===== src/rtl/traffic_pkg.sv =====
`default_nettype none
// ============================================================================
// Module      : traffic_pkg
// Description : Shared definitions for the four-way traffic light controller
//               and its pedestrian crossing consumer: light codes, approach
//               indices and the crossing state encoding.
// Revision    : 1.0 - initial release
// ============================================================================
package traffic_pkg;

    // Light codes as driven by traffic_lights
    localparam logic [1:0] LIGHT_RED    = 2'b00;
    localparam logic [1:0] LIGHT_YELLOW = 2'b01;
    localparam logic [1:0] LIGHT_GREEN  = 2'b10;
    localparam logic [1:0] LIGHT_BAD    = 2'b11;

    // Approach indices; also the bit position of each crossing on the bus
    localparam int c_appr_s   = 0;
    localparam int c_appr_w   = 1;
    localparam int c_appr_n   = 2;
    localparam int c_appr_e   = 3;
    localparam int c_num_appr = 4;

    // Per-crossing state encoding
    typedef enum logic [1:0] {
        ST_IDLE  = 2'd0,
        ST_WAIT  = 2'd1,
        ST_WALK  = 2'd2,
        ST_FLASH = 2'd3
    } xing_state_t;

    function automatic logic is_green(input logic [1:0] code);
        return (code == LIGHT_GREEN);
    endfunction

endpackage
`default_nettype wire


===== src/rtl/pedestrian_signals_if.sv =====
`default_nettype none
// ============================================================================
// Module      : pedestrian_signals_if
// Description : Bundle between the traffic light side and the pedestrian
//               signal block: incoming light codes and buttons, outgoing
//               per-crossing signal heads, countdowns and fault flag.
// Revision    : 1.0 - initial release
// ============================================================================
interface pedestrian_signals_if #(
    parameter int CNT_W = 8
);
    logic [1:0]         S_light;
    logic [1:0]         W_light;
    logic [1:0]         N_light;
    logic [1:0]         E_light;
    logic [3:0]         ped_req;
    logic [3:0]         walk;
    logic [3:0]         flash;
    logic [3:0]         req_pending;
    logic [4*CNT_W-1:0] countdown;
    logic               fault;

    // Traffic/button side: supplies lights and requests, observes signals
    modport master (
        output S_light, W_light, N_light, E_light, ped_req,
        input  walk, flash, req_pending, countdown, fault
    );

    // Pedestrian signal block side
    modport slave (
        input  S_light, W_light, N_light, E_light, ped_req,
        output walk, flash, req_pending, countdown, fault
    );
endinterface
`default_nettype wire


===== src/rtl/ped_crossing_fsm.sv =====
`default_nettype none
// ============================================================================
// Module      : ped_crossing_fsm
// Description : One pedestrian crossing. Latches button requests, waits for
//               the next green onset on its approach, then runs a timed WALK
//               phase followed by a flashing clearance phase with countdown.
//               i_hold forces the crossing to IDLE and drops any request.
// Revision    : 1.0 - initial release
// ============================================================================
module ped_crossing_fsm
    import traffic_pkg::*;
#(
    parameter int WALK_CYC  = 20,
    parameter int FLASH_CYC = 10,
    parameter int CNT_W     = 8
) (
    input  wire logic             clk,
    input  wire logic             rst_n,
    input  wire logic [1:0]       i_light,
    input  wire logic             i_ped_req,
    input  wire logic             i_hold,
    output logic                  o_walk,
    output logic                  o_flash,
    output logic                  o_req_pending,
    output logic [CNT_W-1:0]      o_countdown
);

    localparam logic [CNT_W-1:0] c_walk_load  = CNT_W'(WALK_CYC);
    localparam logic [CNT_W-1:0] c_flash_load = CNT_W'(FLASH_CYC);
    localparam logic [CNT_W-1:0] c_one        = CNT_W'(1);

    xing_state_t      r_state;
    xing_state_t      w_state_nxt;
    logic [1:0]       r_prev_light;
    logic             r_pending;
    logic             w_pending_nxt;
    logic [CNT_W-1:0] r_count;
    logic [CNT_W-1:0] w_count_nxt;
    logic             r_walk;
    logic             r_flash;
    logic             w_green;
    logic             w_onset;

    // Onset means green now but not green last cycle; the history register
    // starts at red so green straight out of reset is an onset.
    assign w_green = is_green(i_light);
    assign w_onset = w_green && !is_green(r_prev_light);

    // State, countdown, request latch and registered signal heads
    always_ff @(posedge clk or negedge rst_n) begin
        if (!rst_n) begin
            r_state      <= ST_IDLE;
            r_prev_light <= LIGHT_RED;
            r_pending    <= 1'b0;
            r_count      <= '0;
            r_walk       <= 1'b0;
            r_flash      <= 1'b0;
        end else begin
            r_state      <= w_state_nxt;
            r_prev_light <= i_light;
            r_pending    <= w_pending_nxt;
            r_count      <= w_count_nxt;
            r_walk       <= (w_state_nxt == ST_WALK);
            r_flash      <= (w_state_nxt == ST_FLASH);
        end
    end

    // Next-state, countdown and request-latch logic
    always_comb begin
        w_state_nxt   = r_state;
        w_count_nxt   = r_count;
        w_pending_nxt = r_pending | i_ped_req;

        if (i_hold) begin
            w_state_nxt   = ST_IDLE;
            w_count_nxt   = '0;
            w_pending_nxt = 1'b0;
        end else begin
            case (r_state)
                ST_IDLE: begin
                    w_count_nxt = '0;
                    if (r_pending) begin
                        w_state_nxt = ST_WAIT;
                    end
                end
                ST_WAIT: begin
                    w_count_nxt = '0;
                    if (w_onset) begin
                        // Request being served now; a press on this edge is absorbed
                        w_state_nxt   = ST_WALK;
                        w_count_nxt   = c_walk_load;
                        w_pending_nxt = 1'b0;
                    end
                end
                ST_WALK: begin
                    // Losing green cuts the walk short; clearance always runs in full
                    if (!w_green || (r_count <= c_one)) begin
                        w_state_nxt = ST_FLASH;
                        w_count_nxt = c_flash_load;
                    end else begin
                        w_count_nxt = r_count - c_one;
                    end
                end
                ST_FLASH: begin
                    if (r_count <= c_one) begin
                        w_state_nxt = ST_IDLE;
                        w_count_nxt = '0;
                    end else begin
                        w_count_nxt = r_count - c_one;
                    end
                end
                default: begin
                    w_state_nxt = ST_IDLE;
                    w_count_nxt = '0;
                end
            endcase
        end
    end

    assign o_walk        = r_walk;
    assign o_flash       = r_flash;
    assign o_req_pending = r_pending;
    assign o_countdown   = r_count;

endmodule
`default_nettype wire


===== src/rtl/pedestrian_signals.sv =====
`default_nettype none
// ============================================================================
// Module      : pedestrian_signals
// Description : Four pedestrian crossings (S, W, N, E) driven from the
//               traffic light codes. Detects conflicting greens or illegal
//               codes, latches a sticky fault and holds every crossing in a
//               safe idle state until reset.
// Revision    : 1.0 - initial release
// ============================================================================
module pedestrian_signals
    import traffic_pkg::*;
#(
    parameter int WALK_CYC  = 20,
    parameter int FLASH_CYC = 10,
    parameter int CNT_W     = 8
) (
    input  wire logic           clk,
    input  wire logic           rst_n,
    pedestrian_signals_if.slave bus
);

    logic [1:0]         w_light [c_num_appr];
    logic [3:0]         w_walk;
    logic [3:0]         w_flash;
    logic [3:0]         w_pending;
    logic [4*CNT_W-1:0] w_countdown;
    logic               w_conflict;
    logic               w_bad_code;
    logic               w_fault_now;
    logic               w_hold;
    logic               r_fault;

    assign w_light[c_appr_s] = bus.S_light;
    assign w_light[c_appr_w] = bus.W_light;
    assign w_light[c_appr_n] = bus.N_light;
    assign w_light[c_appr_e] = bus.E_light;

    // North-south green together with east-west green, or any illegal code
    assign w_conflict  = (is_green(bus.S_light) || is_green(bus.N_light)) &&
                         (is_green(bus.E_light) || is_green(bus.W_light));
    assign w_bad_code  = (bus.S_light == LIGHT_BAD) || (bus.W_light == LIGHT_BAD) ||
                         (bus.N_light == LIGHT_BAD) || (bus.E_light == LIGHT_BAD);
    assign w_fault_now = w_conflict || w_bad_code;

    // The live detection is included so a fault beats a same-cycle green onset
    assign w_hold = r_fault || w_fault_now;

    // Sticky fault flag, cleared only by reset
    always_ff @(posedge clk or negedge rst_n) begin
        if (!rst_n) begin
            r_fault <= 1'b0;
        end else if (w_fault_now) begin
            r_fault <= 1'b1;
        end
    end

    generate
        for (genvar gi = 0; gi < c_num_appr; gi++) begin : g_xing
            ped_crossing_fsm #(
                .WALK_CYC  (WALK_CYC),
                .FLASH_CYC (FLASH_CYC),
                .CNT_W     (CNT_W)
            ) u_xing (
                .clk           (clk),
                .rst_n         (rst_n),
                .i_light       (w_light[gi]),
                .i_ped_req     (bus.ped_req[gi]),
                .i_hold        (w_hold),
                .o_walk        (w_walk[gi]),
                .o_flash       (w_flash[gi]),
                .o_req_pending (w_pending[gi]),
                .o_countdown   (w_countdown[gi*CNT_W +: CNT_W])
            );
        end
    endgenerate

    assign bus.walk        = w_walk;
    assign bus.flash       = w_flash;
    assign bus.req_pending = w_pending;
    assign bus.countdown   = w_countdown;
    assign bus.fault       = r_fault;

endmodule
`default_nettype wire


===== src/flat_wrapper.sv =====
// flat-port wrapper written by rule: the top's interface ports become plain ports
module pedestrian_signals_flat import traffic_pkg::*;
#(
    parameter int WALK_CYC  = 20,
    parameter int FLASH_CYC = 10,
    parameter int CNT_W     = 8
)
  (clk, rst_n, bus_S_light, bus_W_light, bus_N_light, bus_E_light, bus_ped_req, bus_walk, bus_flash, bus_req_pending, bus_countdown, bus_fault);
  pedestrian_signals_if #(.CNT_W(CNT_W)) bus_i ();
  input  wire logic clk;
  input  wire logic rst_n;
  input wire logic [$bits(bus_i.S_light)-1:0] bus_S_light;
  input wire logic [$bits(bus_i.W_light)-1:0] bus_W_light;
  input wire logic [$bits(bus_i.N_light)-1:0] bus_N_light;
  input wire logic [$bits(bus_i.E_light)-1:0] bus_E_light;
  input wire logic [$bits(bus_i.ped_req)-1:0] bus_ped_req;
  output wire logic [$bits(bus_i.walk)-1:0] bus_walk;
  output wire logic [$bits(bus_i.flash)-1:0] bus_flash;
  output wire logic [$bits(bus_i.req_pending)-1:0] bus_req_pending;
  output wire logic [$bits(bus_i.countdown)-1:0] bus_countdown;
  output wire logic [$bits(bus_i.fault)-1:0] bus_fault;
  assign bus_i.S_light = bus_S_light;
  assign bus_i.W_light = bus_W_light;
  assign bus_i.N_light = bus_N_light;
  assign bus_i.E_light = bus_E_light;
  assign bus_i.ped_req = bus_ped_req;
  assign bus_walk = bus_i.walk;
  assign bus_flash = bus_i.flash;
  assign bus_req_pending = bus_i.req_pending;
  assign bus_countdown = bus_i.countdown;
  assign bus_fault = bus_i.fault;
  pedestrian_signals #(.WALK_CYC(WALK_CYC), .FLASH_CYC(FLASH_CYC), .CNT_W(CNT_W)) u_core (.clk(clk), .rst_n(rst_n), .bus(bus_i));
endmodule

===== config.mk =====
export PLATFORM = asap7
export DESIGN_NAME = pedestrian_signals_flat
export DESIGN_NICKNAME = d
export VERILOG_FILES = /design/src/rtl/traffic_pkg.sv /design/src/rtl/pedestrian_signals_if.sv /design/src/rtl/ped_crossing_fsm.sv /design/src/rtl/pedestrian_signals.sv /design/src/flat_wrapper.sv
export SDC_FILE = /design/constraint.sdc
export NUM_CORES = 1
export LEC_CHECK = 0
export ABC_CLOCK_PERIOD_IN_PS = 160
export BUFFER_PORTS_ARGS = -buffer_cell BUFx2_ASAP7_75t_R
export CAP_MARGIN = 40
export CORE_MARGIN = 1
export CORE_UTILIZATION = 50
export CORNER = BC
export DETAILED_ROUTE_END_ITERATION = 10
export GPL_ROUTABILITY_DRIVEN = 0
export PLACE_DENSITY = 0.76
export SLEW_MARGIN = 20
export SYNTH_ARGS = -nofsm -noshare
export SYNTH_HDL_FRONTEND = slang
export SYNTH_SLANG_ARGS = --single-unit

===== constraint.sdc =====
# times in ps, capacitances in fF
create_clock -name clk -period 160 [get_ports clk]
set_input_delay 16 -clock clk [delete_from_list [all_inputs] [get_ports clk]]
set_output_delay 16 -clock clk [all_outputs]
set_load 3 [all_outputs]

==> results of run 1 <==
cells in the final DEF (no fill, tap or decap), drive strengths merged:
cell / count
AND4: 11
AO31: 2
OAI21: 4
XOR2: 1
INV: 68
XNOR2: 12
AO21: 19
OR4: 4
TIEHI: 61
NOR2: 12
AOI21: 13
DFFASRHQN: 61
NAND2: 3
OR2: 3
OA211: 8
OA21: 31
BUF: 179
AND3: 12
OR3: 2
AND2: 27
AOI211: 5
NOR3: 1
worst max-delay path: cells and delay by family (launching register included):
kind             cells  cell delay [ps]
AND/OR/NAND/NOR      3               66
AO/OA/AOI/OAI        2               47
flip-flops           1               51
final cells by class:
| class | count | area (um2) |
|---|---|---|
| flip-flops and latches | 61 | 23.1 |
| inverters | 66 | 3.03 |
| fillers | 464 | 24.6 |
| clock buffers | 14 | 1.49 |
| multi-input cells | 170 | 18.7 |
| tie cells | 61 | 2.67 |
| clock inverters | 2 | 0.160 |
| repair buffers | 165 | 13.9 |
| well taps | 70 | 2.04 |
flip-flops by register name (all words and copies together) (netlist names):
| register | count |
|---|---|
| u_core.bus.fault | 1 |
| u_core.g_xing.u_xing.o_walk | 4 |
| u_core.g_xing.u_xing.o_req_pending | 4 |
| u_core.g_xing.u_xing.r_prev_light | 8 |
| u_core.g_xing.u_xing.o_flash | 4 |
| u_core.g_xing.u_xing.r_state | 8 |
| u_core.g_xing.u_xing.o_countdown | 32 |
where the power goes:
group / leakage [nW] / internal [mW] / total [mW] / switching [mW]
logic: 35.0 / 0.0280 / 0.0692 / 0.0412
clock network: 1.23 / 0.215 / 0.427 / 0.212
registers: 6.24 / 0.331 / 0.333 / 0.00152
total: 42.5 / 0.574 / 0.829 / 0.255
metrics by stage:
step	power [mW]	setup TNS, ps	instance area [um2]
2_1_floorplan	0.368	-286	48.5
3_3_place_gp	0.395	-199	59.2
3_5_place_dp	0.395	-268	59.2
4_1_cts	0.830	-335	64.2
5_1_grt	0.853	-510	65.2
6_report	0.829	-387	65.2
layer usage:
metal / global-route usage / vias to the layer above / part of all wire
M7: 0 / - / 0
M6: 0 / 0 / 0
M5: 0.0320 / 0 / 0.036
M4: 0.0250 / 43 / 0.10
M3: 0.185 / 214 / 0.52
M2: 0.185 / 1904 / 0.34
M1: - / 1382 / -
timing repair:
item,in CTS,in global routing
setup buffers,10,6
hold endpoints to repair,24,0
pin swaps,19,13
resized for setup,3,23
hold buffers,32,0
endpoints found under the setup margin,36,54
kinds of logic after synthesis:
group | share of synthesized area
buffers and inverters | 0.0888
xor gates and xnor gates | 0.0457
AOI/OAI and AO/OA | 0.200
DFF | 0.507
other | 0.000958
and+or+nand+nor | 0.158
worst paths after layout:
kind	startpoint	end	slack (ps)	depth (start not counted)
max	u_core.g_xing[1].u_xing.o_countdown[2]$_DFF_PN0_	u_core.g_xing[1].u_xing.r_state[0]$_DFF_PN0_	-18	5
min	bus_N_light[0]	u_core.g_xing[2].u_xing.r_prev_light[0]$_DFF_PN0_	6	4
max reg2reg	u_core.g_xing[1].u_xing.o_countdown[2]$_DFF_PN0_	u_core.g_xing[1].u_xing.r_state[0]$_DFF_PN0_	-18	5
min reg2reg	u_core.g_xing[3].u_xing.r_prev_light[0]$_DFF_PN0_	u_core.g_xing[3].u_xing.r_state[1]$_DFF_PN0_	57	3
max in group asynchronous	rst_n	u_core.g_xing[1].u_xing.o_countdown[1]$_DFF_PN0_	135	4
min in group asynchronous	rst_n	u_core.g_xing[1].u_xing.o_flash$_DFF_PN0_	8	4
==> out/results.ini, run 1 <==
[cts]
clkTransAtPathRegs_ps=23
cts-root-buf=BUFx2
clkSinkCount=61
cts-htree-levels=3
cts_buffers=9
insertion_delay_ps=45
tritoncts=done
clk_path_buf_depth=2

[floorplanning]
die_h_um=11.6
die-area_um2=134
core_um2=89.8
initial_core_util=0.508
rows=35
io_pins=59
die_w_um=11.6

[worst_setup_path]
critPathRequiredTime_ps=193
slowest_stage=DFFASRHQNx1
arrival_ps=211
path_class=reg -> reg
max_stage_delay_ps=51
setup.worst_path.start_class=flip-flop
path_cells=AND4x1, AND4x2, OA211x2, AO31x2, AND2x4
cp_max_fo=3
end_kind=flip-flop

[timing]
slew_headroom=0.868
whs_ps=6.41
tightest_slew_ps=42.3
fin_crit_sh=1.11
maxSlewViolCount=0
setup_viol=41
setup_slack_ps=-17.7
rsz0062_at_grt=true
fmax_mhz=5630
hold_viol_final=0
fin_crit_ps=178
clock_skew_ps=3.85

[yosys]
synthesis.area_um2=45.7
yosys_register_bits=61
ys_seq_area_frac=0.507
yosysWarnings=1
synth_commonest_cells=INVx1, DFFASRHQNx1, OA21x2
netlist.area_leader.share=0.507
ys.flop_type=DFFASRHQNx1
synth_area_leaders=DFFASRHQNx1, OA21x2, INVx1
syn_inst=313
synth_largest_area_cell=DFFASRHQNx1
avgSynthCellArea_um2=0.146
yosysMostFrequentCell=INVx1
synthArstFlopShare=1.00
synthDistinctLibCells=29

[detailed_routing]
drc=0
viasPerCell=5.82
drt_first_pass_iters=2
route.m3.wl_um=474
drt_iter0_markers=33
vias=3543
ant_nets=0
wl_per_cell_um=1.50
drt-total-wl_um=914
wl_m2_um=314
wl_m4_um=92

[power_and_ir_drop]
p_leak_nw=42.5
p_per_area_mw_per_mm2=12700
peakVddDrop_mv=4.42

[status]
status=finished, violations left
violations=setup timing

[finish]
fin_nets=548
antennaDiodeCount=0
drive_above_1_share=0.538
area_delta_synth_final_pct=42.8
final_cells=609
post-route-util=0.726

[placement]
place_inst=546
dpl.hpwl_um=667
port_buffers=58
place_ws_ps=-13.4

[global_routing]
overflow=0
grt_use_total=0.0873
grt_pass1_wl_mm=1.53
grt_max_degree=33
grt_pass1_vias=3438

[flow_run]
drv_cap=0

[min_path]
hold_class=in -> reg

Power figures use the tool's default switching activity.
==> run 2: changes to the inputs <==
ABC_AREA = 1   (was default)
PLACE_DENSITY = 0.75   (was 0.76)
==> run 2 against run 1 <==
  * The flow now finishes without violations
  * Utilization decreased by 5.3 points
  * Sequential share of layout area decreased by 1.9 points
  * Die area increased by 13%
  * Worst hold slack got worse by 0.88 ps
  * Clock power decreased by 5.2%
  * Synthesized cell count increased by 25%
  * Cell count increased by 8.2%
  * Largest power group unchanged
==> out/results.ini, run 2 <==
[power_and_ir_drop]
power_frac_comb=0.091  ; +0.008
seq_power_share=0.410  ; +0.009
clkPwrFrac=0.498  ; -0.017
p_leak_nw=38.7  ; -9.0%
power.internal_mw=0.568  ; -1.2%
switching_power_mw=0.244  ; -4.2%
p_per_area_mw_per_mm2=11800  ; -7.4%
peakVddDrop_mv=4.09  ; -7.5%
p_sw_frac=0.301  ; -0.00664

[placement]
port_buffers=58  ; unchanged
dpl.hpwl_um=718  ; +7.6%
place_area_um2=63.2  ; +6.8%
place_inst=594  ; +8.8%

[cts]
clkSinkCount=61  ; unchanged
tritoncts=done
clkTransAtPathRegs_ps=21  ; -3 ps
cts_buffers=9  ; unchanged
cts-htree-levels=3  ; unchanged
insertion_delay_ps=45  ; about the same
cts-root-buf=BUFx2
clk_path_buf_depth=2  ; unchanged

[timing]
rsz0062_at_grt=true
fin_crit_sh=0.998  ; -0.112
hold_viol_final=0  ; unchanged
slew_headroom=0.811  ; -0.0573
fmax_mhz=6260  ; +11%
tightest_slew_ps=60.6  ; +18.3 ps
maxSlewViolCount=0  ; unchanged
setup_viol=0  ; -100%
fin_crit_ps=160  ; -18.0 ps
clock_skew_ps=3.63  ; -0.221 ps

[min_path]
hold_class=in -> async

[worst_setup_path]
setup.worst_path.start_class=flip-flop
cp_max_fo=3  ; unchanged
end_kind=flip-flop
path_class=reg -> reg
arrival_ps=191  ; -20 ps
critPathRequiredTime_ps=191  ; -2 ps

[finish]
final_cell_mix=BUFx2, INVx1, DFFASRHQNx1, TIEHIx1, NAND2x1
final_area_um2=68.9  ; +5.7%
final_common_cell=BUFx2
largest_register_ff_count=32  ; unchanged
antennaDiodeCount=0  ; unchanged
area_delta_synth_final_pct=30.1
drive_above_1_share=0.345  ; -0.193
final_cells=659  ; +8.2%
fin_nets=595  ; +8.6%

[yosys]
synthDistinctLibCells=27  ; -6.9%
yosysWarnings=1  ; unchanged
netlist.area_leader.share=0.437  ; -0.0700
avgSynthCellArea_um2=0.136  ; -6.9%
synthArstFlopShare=1.00  ; unchanged
synth_largest_area_cell=DFFASRHQNx1
syn_inst=390  ; +25%
ys_seq_area_frac=0.437  ; -0.0700
synthesis.area_um2=53.0  ; +16%
yosysMostFrequentCell=INVx1
ys.flop_type=DFFASRHQNx1
synth_area_leaders=DFFASRHQNx1, NAND2x1, NOR2x1
synth_commonest_cells=INVx1, DFFASRHQNx1, NAND2x1
yosys_register_bits=61  ; unchanged

[detailed_routing]
viasPerCell=5.70  ; -2.1%
drt-total-wl_um=965  ; +5.6%
drc=0  ; unchanged
drt_first_pass_iters=2  ; unchanged
ant_nets=0  ; unchanged
vias=3755  ; +6.0%
drt_iter0_markers=73  ; +120%
wl_per_cell_um=1.46  ; -2.4%

[status]
status=complete, no violations

[floorplanning]
die_w_um=12.3  ; +6.4%
initial_core_util=0.517  ; +0.00851
io_pins=59  ; unchanged
die-area_um2=151  ; +13%
die_h_um=12.3  ; +6.4%
core_um2=102  ; +14%
rows=37  ; +5.7%

[global_routing]
grt_pass1_wl_mm=1.57  ; +2.7%
overflow=0  ; unchanged
grt_pass1_vias=3584  ; +4.2%
grt_use_total=0.0793  ; -0.00797
grt_max_degree=25  ; -24%

[flow_run]
drv_cap=0  ; unchanged

run 2: cell count changes after synthesis, sizes merged, moves of 12 or more:
| cell | delta |
|---|---|
| OA21 | -25 |
| AND2 | -17 |
| NOR2 | +43 |
| AO21 | -16 |
| OAI21 | +28 |
| NAND2 | +58 |
| INV | +12 |
| XOR2 | +17 |
| AOI21 | +13 |
run 2: worst paths after layout:
| check | slack, ps | endpoint | from | depth (start not counted) |
|---|---|---|---|---|
| max reg2reg | 0.3 | u_core.g_xing[3].u_xing.o_walk$_DFF_PN0_ | u_core.g_xing[3].u_xing.o_countdown[5]$_DFF_PN0_ | 7 |
| max in group asynchronous | 127 | u_core.g_xing[2].u_xing.o_countdown[2]$_DFF_PN0_ | rst_n | 4 |
| min in group clk | 6 | u_core.g_xing[1].u_xing.o_req_pending$_DFF_PN0_ | bus_ped_req[1] | 5 |
| min reg2reg | 51 | u_core.g_xing[1].u_xing.o_req_pending$_DFF_PN0_ | u_core.g_xing[1].u_xing.o_req_pending$_DFF_PN0_ | 3 |
| max | 0.3 | u_core.g_xing[3].u_xing.o_walk$_DFF_PN0_ | u_core.g_xing[3].u_xing.o_countdown[5]$_DFF_PN0_ | 7 |
| min | 6 | u_core.g_xing[0].u_xing.r_prev_light[1]$_DFF_PN0_ | rst_n | 4 |
run 2: worst max-delay path, stage by stage, from the launching register on:
cell and delay [ps]:
DFFASRHQNx1 47, NAND2x1 17, INVx1 9, NAND2x1 14, OAI21x1 14, NAND2x1 21, OAI21x1 15, NOR2x1 11
run 2: power by group through the flow:
stage                     clock network (mW)  registers, mW  logic (mW)
final                                  0.405          0.333      0.0743
after global placement                     0          0.344      0.0549
after CTS                              0.411          0.333      0.0729
after floorplan                            0          0.344      0.0280
after detailed placement                   0          0.344      0.0550
after global routing                   0.433          0.333      0.0793
run 2: final cells by class:
class / count / area [um2]
Inverter: 78 / 3.56
Multi-Input combinational cell: 234 / 25.1
Sequential cell: 61 / 23.1
Tie cell: 61 / 2.67
Timing Repair Buffer: 136 / 10.8
Tap cell: 74 / 2.16
Clock buffer: 15 / 1.52
Fill cell: 560 / 33.6
run 2: layer usage:
layer  wire length, um  track usage  share of wire  up-vias
M7                   0            0              0        -
M6                   0            0              0        0
M5                  37       0.0289          0.038        0
M4                  94       0.0242          0.097       39
M3                 478        0.159           0.50      203
M2                 355        0.177           0.37     2023
M1                   -            -              -     1490
run 2: per-stage QoR:
stage | TNS [ps] | setup WS [ps] | hold WS [ps] | power (mW) | util
final | 0 | 0.285 | 5.53 | 0.812 | 0.672
after global routing | -32.2 | -6.27 | 3.23 | 0.845 | 0.672
after CTS | 0 | 0.125 | 0.0699 | 0.817 | 0.656
after detailed placement | 0 | 2.81 | 18.8 | 0.399 | 0.617
after global placement | 0 | 4.77 | 19.1 | 0.399 | 0.617
after floorplan | 0 | 3.37 | -0.903 | 0.372 | -
run 2: what timing repair did:
| item | CTS | global route |
|---|---|---|
| setup buffers | 1 | 12 |
| endpoints found under the hold margin | 30 | 2 |
| setup endpoints to repair | 1 | 28 |
| pin swaps | 0 | 14 |
| gates resized for setup | 0 | 10 |
| cloned | 0 | 2 |
| hold buffers | 33 | 2 |
run 2: logic make-up (layout without fill, tap and decap cells):
kind of cell,after synthesis,after routing,share of synthesized area
xor gates and xnor gates,19,19,0.0575
DFF,61,61,0.437
and+or+nand+nor,145,145,0.258
buffers and inverters,94,229,0.0933
AOI/OAI and AO/OA,70,70,0.154
other,1,61,0.000826
==> run 3: changes to the inputs <==
REMOVE_ABC_BUFFERS = 1   (was default)
==> run 3 against run 2 <==
  * The flow now finishes with violations (setup timing)
  * Clock power is 19% higher
  * Critical endpoint unchanged
  * Power is 9.3% higher
  * Via count is 1.3% lower
  * Clock-buffer cell count stayed put
  * Worst hold slack worse by 2.2 ps
  * Non-clock buffer count is 6 lower
  * Cell count is 0.76% lower
  * Final area is 0.34% lower
  * Die area stayed put
  * Utilization is 0.23 points lower
  * Combinational power is 0.7% higher
  * Critical path depth stayed put
==> out/results.ini, run 3 (synthesized netlist as in run 2, its figures left out) <==
[cts]
cts-htree-levels=3  ; unchanged
clkTransAtPathRegs_ps=24  ; +3 ps
cts_buffers=9  ; unchanged
insertion_delay_ps=45  ; about the same
clk_path_buf_depth=2  ; unchanged
clkSinkCount=61  ; unchanged
cts-root-buf=BUFx2
tritoncts=done

[timing]
fmax_mhz=6190  ; -1.1%
fin_crit_ps=161  ; +1.76 ps
whs_ps=3.35  ; -2.18 ps
tightest_slew_ps=61.9  ; +1.36 ps
maxSlewViolCount=0  ; unchanged
slew_headroom=0.806  ; -0.00426
setup_viol=2  ; +2
setup_slack_ps=-1.48  ; -1.76 ps
fin_crit_sh=1.01  ; +0.0110
rsz0062_at_grt=true
hold_viol_final=0  ; unchanged
clock_skew_ps=3.45  ; -0.173 ps

[finish]
area_delta_synth_final_pct=29.6
final_cell_mix=BUFx2, INVx1, DFFASRHQNx1, TIEHIx1, NAND2x1
drive_above_1_share=0.340  ; -0.00564
largest_register_ff_count=32  ; unchanged
fill_cells=587  ; +4.8%
fin_nets=589  ; -1.0%
final_area_um2=68.7  ; -0.34%
antennaDiodeCount=0  ; unchanged
final_common_cell=BUFx2

[global_routing]
grt_pass1_vias=3574  ; -0.28%
grt_max_degree=24  ; -4.0%
grt_pass1_wl_mm=1.57  ; +0.32%
overflow=0  ; unchanged
grt_use_total=0.0803  ; +0.00104

[worst_setup_path]
critPathMostFrequentCell=NAND2x1
slowest_stage=DFFASRHQNx1
arrival_ps=193  ; +2 ps
end_kind=flip-flop
critPathRequiredTime_ps=192  ; about the same
path_cells=NAND2x1, INVx1, NAND2x1, OAI21x1, NAND2x1, OAI21x1, NOR2x1
max_stage_delay_ps=49  ; +3 ps
setup.worst_path.start_class=flip-flop
path_class=reg -> reg
cp_max_fo=3  ; unchanged
reg2reg_depth=7  ; unchanged

[detailed_routing]
drc=0  ; unchanged
drt_iter0_markers=45  ; -38%
ant_nets=0  ; unchanged
vias=3705  ; -1.3%
wl_per_cell_um=1.43  ; -2.6%
drt-total-wl_um=933  ; -3.3%
drt_first_pass_iters=2  ; unchanged
viasPerCell=5.67  ; -0.58%

[placement]
dpl.hpwl_um=712  ; -0.89%
place_area_um2=63.0  ; -0.44%
port_buffers=58  ; unchanged

[floorplanning]
rows=37  ; unchanged
io_pins=59  ; unchanged
die-area_um2=151  ; unchanged
die_w_um=12.3  ; unchanged
initial_core_util=0.517  ; unchanged
die_h_um=12.3  ; unchanged
core_um2=102  ; unchanged

[flow_run]
drv_cap=0  ; unchanged

[status]
violations=setup timing
status=finished, violations left

[power_and_ir_drop]
p_per_area_mw_per_mm2=12900  ; +9.6%
p_leak_nw=38.2  ; -1.2%
peakVddDrop_mv=4.60  ; +13%

[min_path]
hold_class=in -> async

[run 3: cell types whose count changed in the layout (fill, tap and decap cells not counted), sizes merged]
cell / delta
INV: +1
BUF: -6
[run 3: path summary, 6_finish.rpt]
path	start	end	slack [ps]
worst max-delay path	u_core.g_xing[3].u_xing.o_countdown[5]$_DFF_PN0_	u_core.g_xing[3].u_xing.o_walk$_DFF_PN0_	-1
worst min-delay path	rst_n	u_core.g_xing[1].u_xing.r_prev_light[0]$_DFF_PN0_	3
worst max register to register	u_core.g_xing[3].u_xing.o_countdown[5]$_DFF_PN0_	u_core.g_xing[3].u_xing.o_walk$_DFF_PN0_	-1
worst min register to register	u_core.g_xing[1].u_xing.o_countdown[5]$_DFF_PN0_	u_core.g_xing[1].u_xing.o_countdown[5]$_DFF_PN0_	53
max in group asynchronous	rst_n	u_core.g_xing[2].u_xing.o_walk$_DFF_PN0_	126
min in group clk	bus_ped_req[0]	u_core.g_xing[0].u_xing.o_req_pending$_DFF_PN0_	6
[run 3: per-layer routing]
layer	GRT usage	wire, um
M7	0	0
M6	0	0
M5	0.0316	38
M2	0.166	338
M3	0.168	480
M4	0.0277	76
[run 3: per-stage QoR]
step	util	power, mW	std cells	setup WS (ps)	setup TNS, ps
2_1_floorplan	-	0.372	434	-28.2	-568
3_3_place_gp	0.614	0.399	591	-0.166	-0.166
3_5_place_dp	0.614	0.399	591	-2.88	-2.88
4_1_cts	0.661	0.891	646	-0.0512	-0.0512
6_report	0.670	0.887	654	-1.48	-2.23
5_1_grt	0.670	0.916	654	-7.27	-54.6
[run 3: final cells by class]
type,count,area (um2),share of cell area
Clock inverter,1,0.0875,0.00127
Timing Repair Buffer,130,10.3,0.150
Tap cell,74,2.16,0.0314
Tie cell,61,2.67,0.0389
Clock buffer,15,1.78,0.0259
Inverter,78,3.54,0.0516
Multi-Input combinational cell,234,25.0,0.364
Sequential cell,61,23.1,0.337
[run 3: worst max-delay path: cells and delay by family (launching register included)]
family | cells | cell delay, ps
AOI/OAI and AO/OA | 2 | 29
buffers and inverters | 1 | 10
DFF | 1 | 49
and+or+nand+nor | 4 | 59
[run 3: power by group]
part / switching, mW / total [mW] / internal [mW]
Combinational: 0.0476 / 0.0748 / 0.0271
Clock: 0.212 / 0.480 / 0.268
Sequential: 0.00144 / 0.333 / 0.331
[run 3: what timing repair did]
action | 4_1_cts | 5_1_grt
hold buffers | 35 | 0
setup endpoints to repair | 10 | 28
pin swaps | 0 | 4
setup buffers | 4 | 8
resized for setup | 1 | 10
hold endpoints to repair | 30 | 0
